### src/rtl/word_deserializer_8_if.sv
// rtl/word_deserializer_8_if.sv - word stream in, 8-word bundle out
interface word_deserializer_8_if #(
    parameter int WIDTH = 16
);
    logic             flush;
    logic             in_valid;
    logic             in_ready;
    logic [WIDTH-1:0] in_data;
    logic             out_valid;
    logic             out_ready;
    logic [WIDTH-1:0] a, b, c, d, e, f, g, h;
    logic [2:0]       fill_cnt;

    modport master (
        output flush, in_valid, in_data, out_ready,
        input  in_ready, out_valid, a, b, c, d, e, f, g, h, fill_cnt
    );

    modport slave (
        input  flush, in_valid, in_data, out_ready,
        output in_ready, out_valid, a, b, c, d, e, f, g, h, fill_cnt
    );
endinterface

### src/rtl/word_deserializer_8.sv
// rtl/word_deserializer_8.sv - collects 8 accepted words into one parallel bundle
module word_deserializer_8 #(
    parameter int WIDTH = 16
) (
    input  logic                 clk,
    input  logic                 rst_n,
    word_deserializer_8_if.slave bus
);
    logic [WIDTH-1:0] slot_q [8];
    logic [WIDTH-1:0] slot_d [8];
    logic [2:0]       fill_q, fill_d;
    logic             valid_q, valid_d;
    logic             ready;
    logic             accept;
    logic             fire;

    assign ready  = ~valid_q | bus.out_ready;
    assign accept = bus.in_valid & ready;
    assign fire   = valid_q & bus.out_ready;

    always_ff @(posedge clk or negedge rst_n) begin
        if (!rst_n) begin
            fill_q  <= '0;
            valid_q <= 1'b0;
            for (int i = 0; i < 8; i++) slot_q[i] <= '0;
        end else begin
            fill_q  <= fill_d;
            valid_q <= valid_d;
            for (int i = 0; i < 8; i++) slot_q[i] <= slot_d[i];
        end
    end

    // In FULL fill_q is 0, so a fire+accept lands the new word in slot a.
    always_comb begin
        slot_d  = slot_q;
        fill_d  = fill_q;
        valid_d = valid_q;
        if (bus.flush) begin
            fill_d  = '0;
            valid_d = 1'b0;
        end else begin
            if (fire) valid_d = 1'b0;
            if (accept) begin
                slot_d[fill_q] = bus.in_data;
                fill_d         = fill_q + 3'd1;
                if (fill_q == 3'd7) valid_d = 1'b1;
            end
        end
    end

    always_comb begin
        bus.in_ready  = ready;
        bus.out_valid = valid_q;
        bus.fill_cnt  = fill_q;
        bus.a         = slot_q[0];
        bus.b         = slot_q[1];
        bus.c         = slot_q[2];
        bus.d         = slot_q[3];
        bus.e         = slot_q[4];
        bus.f         = slot_q[5];
        bus.g         = slot_q[6];
        bus.h         = slot_q[7];
    end
endmodule

### src/flat_wrapper.sv
// flat-port wrapper written by rule: the top's interface ports become plain ports
module word_deserializer_8_flat 
#(
    parameter int WIDTH = 16
)
  (clk, rst_n, bus_flush, bus_in_valid, bus_in_data, bus_out_ready, bus_in_ready, bus_out_valid, bus_a, bus_b, bus_c, bus_d, bus_e, bus_f, bus_g, bus_h, bus_fill_cnt);
  word_deserializer_8_if #(.WIDTH(WIDTH)) bus_i ();
  input  logic clk;
  input  logic rst_n;
  input wire logic [$bits(bus_i.flush)-1:0] bus_flush;
  input wire logic [$bits(bus_i.in_valid)-1:0] bus_in_valid;
  input wire logic [$bits(bus_i.in_data)-1:0] bus_in_data;
  input wire logic [$bits(bus_i.out_ready)-1:0] bus_out_ready;
  output wire logic [$bits(bus_i.in_ready)-1:0] bus_in_ready;
  output wire logic [$bits(bus_i.out_valid)-1:0] bus_out_valid;
  output wire logic [$bits(bus_i.a)-1:0] bus_a;
  output wire logic [$bits(bus_i.b)-1:0] bus_b;
  output wire logic [$bits(bus_i.c)-1:0] bus_c;
  output wire logic [$bits(bus_i.d)-1:0] bus_d;
  output wire logic [$bits(bus_i.e)-1:0] bus_e;
  output wire logic [$bits(bus_i.f)-1:0] bus_f;
  output wire logic [$bits(bus_i.g)-1:0] bus_g;
  output wire logic [$bits(bus_i.h)-1:0] bus_h;
  output wire logic [$bits(bus_i.fill_cnt)-1:0] bus_fill_cnt;
  assign bus_i.flush = bus_flush;
  assign bus_i.in_valid = bus_in_valid;
  assign bus_i.in_data = bus_in_data;
  assign bus_i.out_ready = bus_out_ready;
  assign bus_in_ready = bus_i.in_ready;
  assign bus_out_valid = bus_i.out_valid;
  assign bus_a = bus_i.a;
  assign bus_b = bus_i.b;
  assign bus_c = bus_i.c;
  assign bus_d = bus_i.d;
  assign bus_e = bus_i.e;
  assign bus_f = bus_i.f;
  assign bus_g = bus_i.g;
  assign bus_h = bus_i.h;
  assign bus_fill_cnt = bus_i.fill_cnt;
  word_deserializer_8 #(.WIDTH(WIDTH)) u_core (.clk(clk), .rst_n(rst_n), .bus(bus_i));
endmodule
### config.mk
export PLATFORM = ihp-sg13g2
export DESIGN_NAME = word_deserializer_8_flat
export DESIGN_NICKNAME = d
export VERILOG_FILES = /design/src/rtl/word_deserializer_8_if.sv /design/src/rtl/word_deserializer_8.sv /design/src/flat_wrapper.sv
export SDC_FILE = /design/constraint.sdc
export NUM_CORES = 1
export LEC_CHECK = 0
export BUFFER_PORTS_ARGS = -buffer_cell sg13g2_buf_1
export CAP_MARGIN = 15
export CORE_ASPECT_RATIO = 1.4
export CORE_MARGIN = 35
export CORE_UTILIZATION = 47
export DETAILED_ROUTE_END_ITERATION = 10
export PLACE_DENSITY = 0.78
export SLEW_MARGIN = 5
export SYNTH_ARGS = -nofsm -noshare
export SYNTH_HDL_FRONTEND = slang
export SYNTH_SLANG_ARGS = --single-unit
### constraint.sdc
create_clock -name clk -period 1.4 [get_ports clk]
set_clock_uncertainty 0.1 [all_clocks]
set_input_delay 0.28 -clock clk [delete_from_list [all_inputs] [get_ports clk]]
set_output_delay 0.28 -clock clk [all_outputs]
set_load 0.03 [all_outputs]
==> impl_metrics.csv, run 1 <==
group,metric,value,unit
worst_setup_path,crit_buf_inv,3,
worst_hold_path,hold_depth,2,
worst_setup_path,cpPeakStageDelay,0.18,ns
power,power_frac_comb,10.0,%
clock_network,numCtsBuffers,49,
worst_setup_path,critical_path.cell_chain,"nor2b_2 > inv_2 > buf_2 > buf_4",
finish,antenna_cells,0,
clock_network,clkTransAtPathRegs,0.02,ns
clock_network,clkSinkCount,132,
clock_network,cts-hold-fix-buffers,0,
routing,ant_nets,0,
routing,drt_iter0_markers,155,
sta,fmax,0.760,GHz
finish,layout_common_cells,"buf_1 (179), dfrbpq_1 (132), mux2_1 (115)",
global_route,track_usage,6.70,%
power,pwr-share-seq,49.7,%
worst_setup_path,crit_slowest_cell,"dfrbpq_1",
synth,synth_ff_type,"dfrbpq_1",
worst_setup_path,arrival,0.94,ns
finish,instances_no_fill,553,
finish,drive_above_1_share,17.7,%
synth,synth.avg_cell_area,30.4,um^2
power,sw_frac_of_total,19.4,%
worst_setup_path,path_class,"reg -> out",
place,pre_cts_slack,0.0150,ns
synth,yosys_warnings,1,
power,ir_worst_vdd,13.2,mV
sta,final-max-slew-violation-count,0,
routing,wl_per_cell,40.9,um
sta,hold_violations,0,
routing,wl_metal2,11500,um
routing,drc,0,
floorplanning,taps,0,
place,place_congestion,0.580,
sta,max_slew_margin,90.6,%
sta,setup_viol,0,
finish,final_common_cell,"buf_1",
clock_network,cts_root_buf,"buf_8",
clock_network,clk_path_buf_depth,3,
sta,fin_tns_setup,0,ns
power,cellLeakagePower,549,nW
floorplanning,rows,43,
floorplanning,boundaryPins,154,
sta,setup_slack,0.0841,ns
floorplanning,core_region_area,19300,um^2
finish,nets,572,
global_route,grt_pass1_wl,32300,um
power,p_sw,2.29,mW
sta,drv_fanout,1,
synth,netlist-cell-type-count,24,
synth,synth_area_leaders,"dfrbpq_1 (69%), mux2_1 (22%), mux2_2 (2.8%), buf_8 (1.3%), buf_2 (1.1%)",
worst_hold_path,hp-start,"bus_flush",
global_route,antenna_found_initial,0,
sta,tightest_slew,0.237,ns
routing,wl_metal3,10800,um
synth,syn_inst,309,
place,dpl-instance-area,10900,um^2
routing,via_per_inst,6.10,
floorplanning,start_util,48.5,%
sta,timing.final.crit_period,1.32,ns
synth,yosysSeqAreaShare,68.9,%
floorplanning,die_area,44900,um^2
finish,finalInstanceArea,12500,um^2
worst_setup_path,critical_path_peak_fanout,6,
global_route,grt_max_degree,17,
synth,yosysTopAreaCell,"dfrbpq_1",
worst_setup_path,r2r_setup_slack,0.11,ns
worst_setup_path,setup.worst_path.start,"u_core.bus.out_valid",
routing,totalWireLength,22600,um
global_route,grt_pass1_vias,3789,
place,post-place-cells,499,
worst_setup_path,timing.critical_path.max_delay_family,"buffers and inverters",
sta,fin_hold_ws,0.0561,ns
run_status,violations,"max-fanout violations",
worst_setup_path,timing.rr.end,"u_core.bus.f[10]",
worst_setup_path,worst_r2r_path_depth,6,
finish,syn_to_final_growth,32.6,%
sta,rsz0062_at_grt,"false",
synth,syn_nets,330,
worst_setup_path,critPathLaunchType,"flop",
place,portBuffers,153,
clock_network,h-tree-depth,5,
synth,synth.cell_area,9390,um^2
worst_setup_path,cp.required,1.02,ns
worst_hold_path,worstHoldEndpoint,"u_core.bus.fill_cnt[0]",
routing,routed-wl-metal4,264,um
power,intPower,9.50,mW
power,clkPwrFrac,40.3,%
worst_hold_path,hp-class,"in -> reg",
synth,synth_seq_cells,132,
run_status,outcome,"finished, violations left",
power,power,11.8,mW
clock_network,cts_tree,"built",
power,power.density,947,nW/um^2
flow_run,drv_cap,0,
place,place_hpwl,17700,um
worst_setup_path,rr_startpoint,"u_core.bus.out_valid",
finish,final_util,64.4,%
clock_network,clk_latency,0.36,ns
synth,synth_top_area_share,68.9,%
global_route,overflow,0,
floorplanning,die_h,237,um
floorplanning,dieWidth,189,um
routing,route.vias.total,3374,
routing,drt_first_pass_iters,4,
sta,timing.final.crit_share,94.0,%
worst_setup_path,worstSetupEndpointType,"primary output",
-- cells in the mapped netlist, types with 2 or more instances --
cell	n
mux2_1	115
nor2b_1	3
mux2_2	13
o21ai_1	2
buf_2	11
nor4_2	3
nand4_1	6
a21oi_1	2
buf_8	5
dfrbpq_1	132
nor2_1	3
nand2b_1	2
-- per-layer routing --
metal,global-route usage (%),part of all wire (%),vias to the layer above
Metal1,-,-,1709
Metal2,15.9,51,1617
Metal3,11.4,48,48
Metal4,0,1.2,0
Metal5,0,0,-
-- sequential cells by signal, summed over array words and instances (netlist names) --
| name | count |
|---|---|
| u_core.bus.a | 16 |
| u_core.bus.b | 16 |
| u_core.bus.c | 16 |
| u_core.bus.d | 16 |
| u_core.bus.e | 16 |
| u_core.bus.f | 16 |
| u_core.bus.fill_cnt | 3 |
| u_core.bus.g | 16 |
| u_core.bus.h | 16 |
| u_core.bus.out_valid | 1 |
-- final cells by class --
class                           instances  area, um^2
Fill cell                             838        6890
Multi-Input combinational cell        158        2680
Timing Repair Buffer                  208        1770
Sequential cell                       132        6470
Clock buffer                           49        1500
Inverter                                2        12.7
Clock inverter                          4        21.8
-- how the worst max path moves through the flow --
stage	endpoint	slack, ns	cells past startpoint
finish	bus_in_ready	0.08	4
global route	bus_fill_cnt[1]	0.02	2
CTS	bus_in_ready	0.007	4
detailed placement	u_core.bus.e[0]	0.02	5
global placement	u_core.bus.f[5]	0.02	6
floorplan	u_core.bus.d[10]	0.03	4
-- power groups by stage --
stage          logic [mW]  registers (mW)  clock network [mW]
2_1_floorplan       0.274            6.29                   0
3_3_place_gp         1.19            5.88                   0
3_5_place_dp         1.20            5.90                   0
4_1_cts              1.21            5.87                4.78
5_1_grt              1.26            5.90                5.01
6_report             1.18            5.86                4.76
-- kinds of logic (layout without fill, tap and decap cells) --
logic type | after synthesis | after routing | share of synthesized area [%]
DFF | 132 | 132 | 68.9
buffers and inverters | 19 | 263 | 2.61
and+or+nand+nor | 25 | 25 | 3.01
AOI/OAI and AO/OA | 5 | 5 | 0.522
muxes | 128 | 128 | 25.0
-- what timing repair did --
item	in CTS	in global routing
pin swaps	0	0
setup buffers	1	0
gates resized for setup	0	3
setup endpoints to repair	1	1
endpoints found under the hold margin	0	0
Power figures use the tool's default switching activity.
==> run 2, diff against run 1 <==
--- a/config.mk
+++ b/config.mk
@@ -5,11 +5,12 @@
 export SDC_FILE = /design/constraint.sdc
 export NUM_CORES = 1
 export LEC_CHECK = 0
+export ABC_AREA = 1
 export BUFFER_PORTS_ARGS = -buffer_cell sg13g2_buf_1
 export CAP_MARGIN = 15
 export CORE_ASPECT_RATIO = 1.4
 export CORE_MARGIN = 35
-export CORE_UTILIZATION = 47
+export CORE_UTILIZATION = 49
 export DETAILED_ROUTE_END_ITERATION = 10
 export PLACE_DENSITY = 0.78
 export SLEW_MARGIN = 5
==> impl_metrics.csv, run 2 <==
group,metric,value,unit
clock_network,clk_latency,0.36,ns
routing,ant_nets,0,
global_route,overflow,0,
clock_network,clkTransAtPathRegs,0.03,ns
clock_network,h-tree-depth,5,
worst_setup_path,worst_r2r_path_depth,6,
finish,nets,891,
routing,wl_metal2,16500,um
floorplanning,rows,46,
clock_network,cts-hold-fix-buffers,0,
synth,syn_nets,647,
synth,synth_ff_type,"dfrbpq_1",
sta,setup_viol,0,
worst_setup_path,rr_startpoint,"u_core.bus.fill_cnt[0]",
global_route,track_usage,8.35,%
sta,timing.final.crit_period,1.30,ns
routing,via_per_inst,6.51,
sta,drv_fanout,1,
finish,syn_to_final_growth,23.2,%
worst_setup_path,arrival,0.92,ns
floorplanning,dieWidth,198,um
clock_network,post-cts-setup-buffers,0,
power,power.density,889,nW/um^2
clock_network,cts_root_buf,"buf_8",
global_route,grt_pass1_wl,44600,um
finish,finalInstanceArea,13800,um^2
global_route,grt_pass1_vias,5479,
synth,yosysSeqAreaShare,57.9,%
synth,syn_inst,626,
place,dpl-instance-area,12200,um^2
sta,final-max-slew-violation-count,0,
finish,final_util,62.2,%
finish,drive_above_1_share,11.1,%
routing,wl_per_cell,35.4,um
floorplanning,start_util,50.5,%
worst_hold_path,hp-class,"in -> reg",
sta,fmax,0.768,GHz
flow_run,drv_cap,0,
synth,synth_most_common_cell,"nand2_1",
floorplanning,taps,0,
routing,drt_iter0_markers,412,
power,power,12.2,mW
worst_setup_path,critical_path_peak_fanout,5,
place,pre_cts_slack,-0.0285,ns
sta,max_slew_margin,84.2,%
floorplanning,boundaryPins,154,
place,place_congestion,0.529,
synth,synth_area_leaders,"dfrbpq_1 (58%), nand2_1 (16%), nand4_1 (12%), buf_8 (5.7%), buf_2 (2.1%)",
run_status,outcome,"finished, violations left",
synth,synth.avg_cell_area,17.8,um^2
worst_hold_path,worstHoldEndpoint,"u_core.bus.out_valid",
worst_setup_path,r2r_setup_slack,0.12,ns
routing,routed-wl-metal4,2050,um
clock_network,numCtsBuffers,49,
sta,hold_violations,0,
floorplanning,die_h,249,um
floorplanning,core_region_area,22100,um^2
worst_setup_path,worstSetupEndpointType,"primary output",
finish,antenna_cells,0,
synth,yosysTopAreaCell,"dfrbpq_1",
routing,drt_first_pass_iters,5,
synth,synth_top_cells_by_count,"nand2_1 (251), dfrbpq_1 (132), nand4_1 (128)",
floorplanning,die_area,49100,um^2
synth,yosys_warnings,1,
global_route,grt_max_degree,17,
run_status,violations,"max-fanout violations",
worst_setup_path,cp.required,1.02,ns
routing,wl_metal3,12300,um
synth,synth_seq_cells,132,
finish,layout_common_cells,"nand2_1 (251), buf_1 (239), dfrbpq_1 (132)",
synth,synth_top_area_share,57.9,%
finish,instances_no_fill,872,
finish,final_common_cell,"nand2_1",
sta,setup_slack,0.0971,ns
sta,timing.final.crit_share,93.1,%
worst_hold_path,hold_depth,4,
worst_setup_path,timing.rr.end,"u_core.bus.f[13]",
synth,synth.cell_area,11200,um^2
place,post-place-cells,819,
routing,totalWireLength,30900,um
routing,route.vias.total,5675,
place,portBuffers,153,
synth,netlist-cell-type-count,20,
clock_network,clk_path_buf_depth,3,
sta,tightest_slew,0.396,ns
worst_setup_path,critPathLaunchType,"flop",
power,ir_worst_vdd,14.6,mV
clock_network,clkSinkCount,132,
worst_hold_path,hp-start,"bus_out_ready",
place,place_hpwl,23200,um
worst_setup_path,path_class,"reg -> out",
clock_network,cts_tree,"built",
clock_network,cts-resized-gates,0,
global_route,antenna_found_initial,0,
sta,rsz0062_at_grt,"false",
routing,drc,0,
power,cellLeakagePower,608,nW
## run 2: cell types whose count changed after synthesis, sizes merged, moves of 2 or more
cell / previous run / this run
nor4: 3 / 0
mux2: 128 / 1
nand3: 0 / 10
nand2b: 2 / 0
nand4: 6 / 128
nand2: 2 / 261
inv: 2 / 4
buf: 17 / 79
## run 2: stage by stage
stage	hold slack, ns	TNS [ns]
after global routing	0.0811	0
after detailed placement	0.176	-0.0733
after global placement	0.174	0
after CTS	0.0716	0
final	0.0900	0
after floorplan	0.254	0
## run 2: cells by family after synthesis
group / share of synthesized area, %
simple gates: 31.1
buf+inv: 10.4
xor+xnor: 0.130
compound gates: 0.374
flops: 57.9
mux: 0.162
## run 2: worst max-delay path, stage by stage, from the launching register on
cell and delay [ns]:
dfrbpq_1 0.24, buf_1 0.13, buf_1 0.19
## run 2: metal layers
metal / share of wire [%] / track usage, % / vias up
Metal1: - / - / 2714
Metal2: 53 / 22.4 / 2701
Metal3: 40 / 11.5 / 257
Metal4: 6.6 / 0.736 / 3
Metal5: 0.065 / 0 / -
## run 2: how the worst max path moves through the flow
stage | from | endpoint | slack [ns] | cells after the start
4_1_cts | u_core.bus.fill_cnt[1] | bus_fill_cnt[1] | 0.09 | 2
3_3_place_gp | bus_in_valid | u_core.bus.a[9] | 0.08 | 9
6_report | u_core.bus.fill_cnt[1] | bus_fill_cnt[1] | 0.1 | 2
2_1_floorplan | u_core.bus.fill_cnt[2] | u_core.bus.e[10] | 0.27 | 8
5_1_grt | u_core.bus.fill_cnt[0] | u_core.bus.f[13] | 0.02 | 6
3_5_place_dp | bus_in_valid | u_core.bus.e[14] | -0.03 | 9
## run 2: area by class of cell
cell class | count | area [um^2]
clock buffer | 49 | 1500
sequential | 132 | 6470
clock inverter | 4 | 21.8
fill | 1153 | 8360
inverter | 4 | 23.6
timing repair buffer | 272 | 2200
multi-input combinational | 411 | 3550
## run 2: report_power, final
part / internal (mW) / total [mW] / switching (mW)
Clock: 3.39 / 4.78 / 1.39
Sequential: 5.79 / 5.97 / 0.177
Combinational: 0.384 / 1.47 / 1.09
Total: 9.57 / 12.2 / 2.66
==> run 3, diff against run 2 <==
--- a/config.mk
+++ b/config.mk
@@ -10,9 +10,9 @@
 export CAP_MARGIN = 15
 export CORE_ASPECT_RATIO = 1.4
 export CORE_MARGIN = 35
-export CORE_UTILIZATION = 49
+export CORE_UTILIZATION = 54
 export DETAILED_ROUTE_END_ITERATION = 10
-export PLACE_DENSITY = 0.78
+export PLACE_DENSITY = 0.82
 export SLEW_MARGIN = 5
 export SYNTH_ARGS = -nofsm -noshare
 export SYNTH_HDL_FRONTEND = slang
==> constraint.sdc (replaced) <==
create_clock -name clk -period 1.2 [get_ports clk]
set_clock_uncertainty 0.1 [all_clocks]
set_input_delay 0.06 -clock clk [delete_from_list [all_inputs] [get_ports clk]]
set_output_delay 0.06 -clock clk [all_outputs]
set_load 0.03 [all_outputs]
==> impl_metrics.csv, run 3 (same netlist as run 2, synthesis figures left out) <==
group,metric,value,unit
routing,drc,0,
finish,multi_input_area,3560,um^2
sta,drv_fanout,1,
sta,max_slew_margin,85.8,%
finish,instances_no_fill,904,
floorplanning,rows,44,
routing,wl_per_cell,35.2,um
place,post-place-cells,819,
finish,final_util,71.1,%
floorplanning,dieWidth,192,um
floorplanning,core_region_area,20200,um^2
power,ir_worst_vdd,28.5,mV
global_route,grt_pass1_vias,5672,
routing,drt_iter0_markers,460,
worst_setup_path,critical_path_peak_fanout,3,
finish,final_common_cell,"nand2_1",
routing,ant_nets,0,
sta,fmax,0.851,GHz
place,portBuffers,153,
global_route,track_usage,9.07,%
global_route,overflow,0,
power,power.density,1000,nW/um^2
worst_setup_path,cp.required,1.35,ns
sta,fin_tns_setup,0,ns
floorplanning,taps,0,
finish,nets,923,
clock_network,cts_tree,"built",
sta,tightest_slew,0.356,ns
power,cellLeakagePower,480,nW
sta,setup_viol,0,
routing,via_per_inst,6.60,
worst_setup_path,critical_path.cell_chain,"nand2_1 > nand2_1 > dlygate4sd3_1 > nand3_1 > nand2_1",
clock_network,clk_path_buf_depth,3,
worst_setup_path,arrival,1.33,ns
finish,finalInstanceArea,14400,um^2
flow_run,drv_cap,0,
global_route,grt_max_degree,17,
worst_setup_path,cpPeakStageDelay,0.39,ns
finish,regArea,6470,um^2
routing,drt_first_pass_iters,4,
sta,hold_violations,0,
clock_network,clkTransAtPathRegs,0.03,ns
floorplanning,die_h,240,um
finish,antenna_cells,0,
sta,timing.final.crit_period,1.17,ns
routing,route.vias.total,5970,
sta,rsz0062_at_grt,"true",
clock_network,numCtsBuffers,49,
place,place_congestion,0.556,
worst_hold_path,hp-class,"in -> reg",
floorplanning,start_util,55.3,%
worst_setup_path,crit_slowest_cell,"dlygate4sd3_1",
run_status,violations,"max-fanout violations",
worst_setup_path,rr_startpoint,"u_core.bus.out_valid",
worst_setup_path,cpMostUsedCell,"nand2_1",
worst_setup_path,path_class,"reg -> reg",
floorplanning,boundaryPins,154,
routing,totalWireLength,31800,um
place,dpl-instance-area,12300,um^2
global_route,antenna_found_initial,0,
clock_network,clk_latency,0.37,ns
worst_hold_path,hp-start,"bus_in_data[9]",
clock_network,clkSinkCount,132,
worst_setup_path,worstSetupEndpointType,"flop",
floorplanning,die_area,46000,um^2
sta,timing.final.crit_share,97.9,%
finish,fill_cells,879,
finish,syn_to_final_growth,28.6,%
worst_setup_path,critPathLaunchType,"flop",
run_status,outcome,"finished, violations left",
place,pre_cts_slack,-0.0572,ns
worst_setup_path,setup.worst_path.start,"u_core.bus.out_valid",
power,power,14.4,mW
global_route,grt_pass1_wl,45600,um
sta,setup_slack,0.0253,ns
clock_network,cts_root_buf,"buf_8",
sta,final-max-slew-violation-count,0,
sta,fin_hold_ws,0.0230,ns
finish,layout_common_cells,"nand2_1 (251), buf_1 (213), dfrbpq_1 (131)",
place,place_hpwl,22900,um
finish,drive_above_1_share,15.0,%
clock_network,h-tree-depth,5,
-- run 3: area by class of cell --
type	instances	share of cell area (%)
clock buffer	49	10.5
clock inverter	4	0.152
inverter	4	0.164
multi-input combinational	411	24.8
sequential	132	45.0
timing repair buffer	304	19.4
-- run 3: final timing paths --
| path | to | slack (ns) | cells past startpoint |
|---|---|---|---|
| worst min-delay path | u_core.bus.a[9] | 0.02 | 3 |
| worst max register to register | u_core.bus.fill_cnt[2] | 0.03 | 5 |
| worst max-delay path | u_core.bus.fill_cnt[2] | 0.03 | 5 |
| min in group asynchronous | u_core.bus.c[2] | 0.28 | 2 |
| max in group asynchronous | u_core.bus.b[15] | 0.28 | 5 |
| worst min register to register | u_core.bus.a[14] | 0.18 | 2 |
-- run 3: timing repair --
item / 4_1_cts / 5_1_grt
endpoints found under the setup margin: 29 / 107
resized for setup: 8 / 27
hold endpoints to repair: 95 / 0
hold buffers: 22 / 0
gates cloned: 0 / 0
setup buffers: 3 / 7
pin swaps: 3 / 8
-- run 3: metal layers --
layer / up-vias / GRT usage [%] / wire [um] / part of all wire, %
Metal4: 7 / 1.15 / 2680 / 8.4
Metal2: 2848 / 24.3 / 17000 / 54
Metal3: 320 / 12.1 / 12100 / 38
Metal5: - / 0 / 67 / 0.21
Metal1: 2795 / - / - / -
-- run 3: report_power, final --
group / total (mW) / switching, mW / internal (mW)
registers: 6.98 / 0.222 / 6.76
logic: 1.80 / 1.29 / 0.513
clock network: 5.60 / 1.65 / 3.95
total: 14.4 / 3.16 / 11.2
-- run 3: worst max-delay path: cells and delay by family, from the launching register on --
family	cells	cell delay, ns
buffers and inverters	1	0.39
DFF	1	0.22
and+or+nand+nor	4	0.35
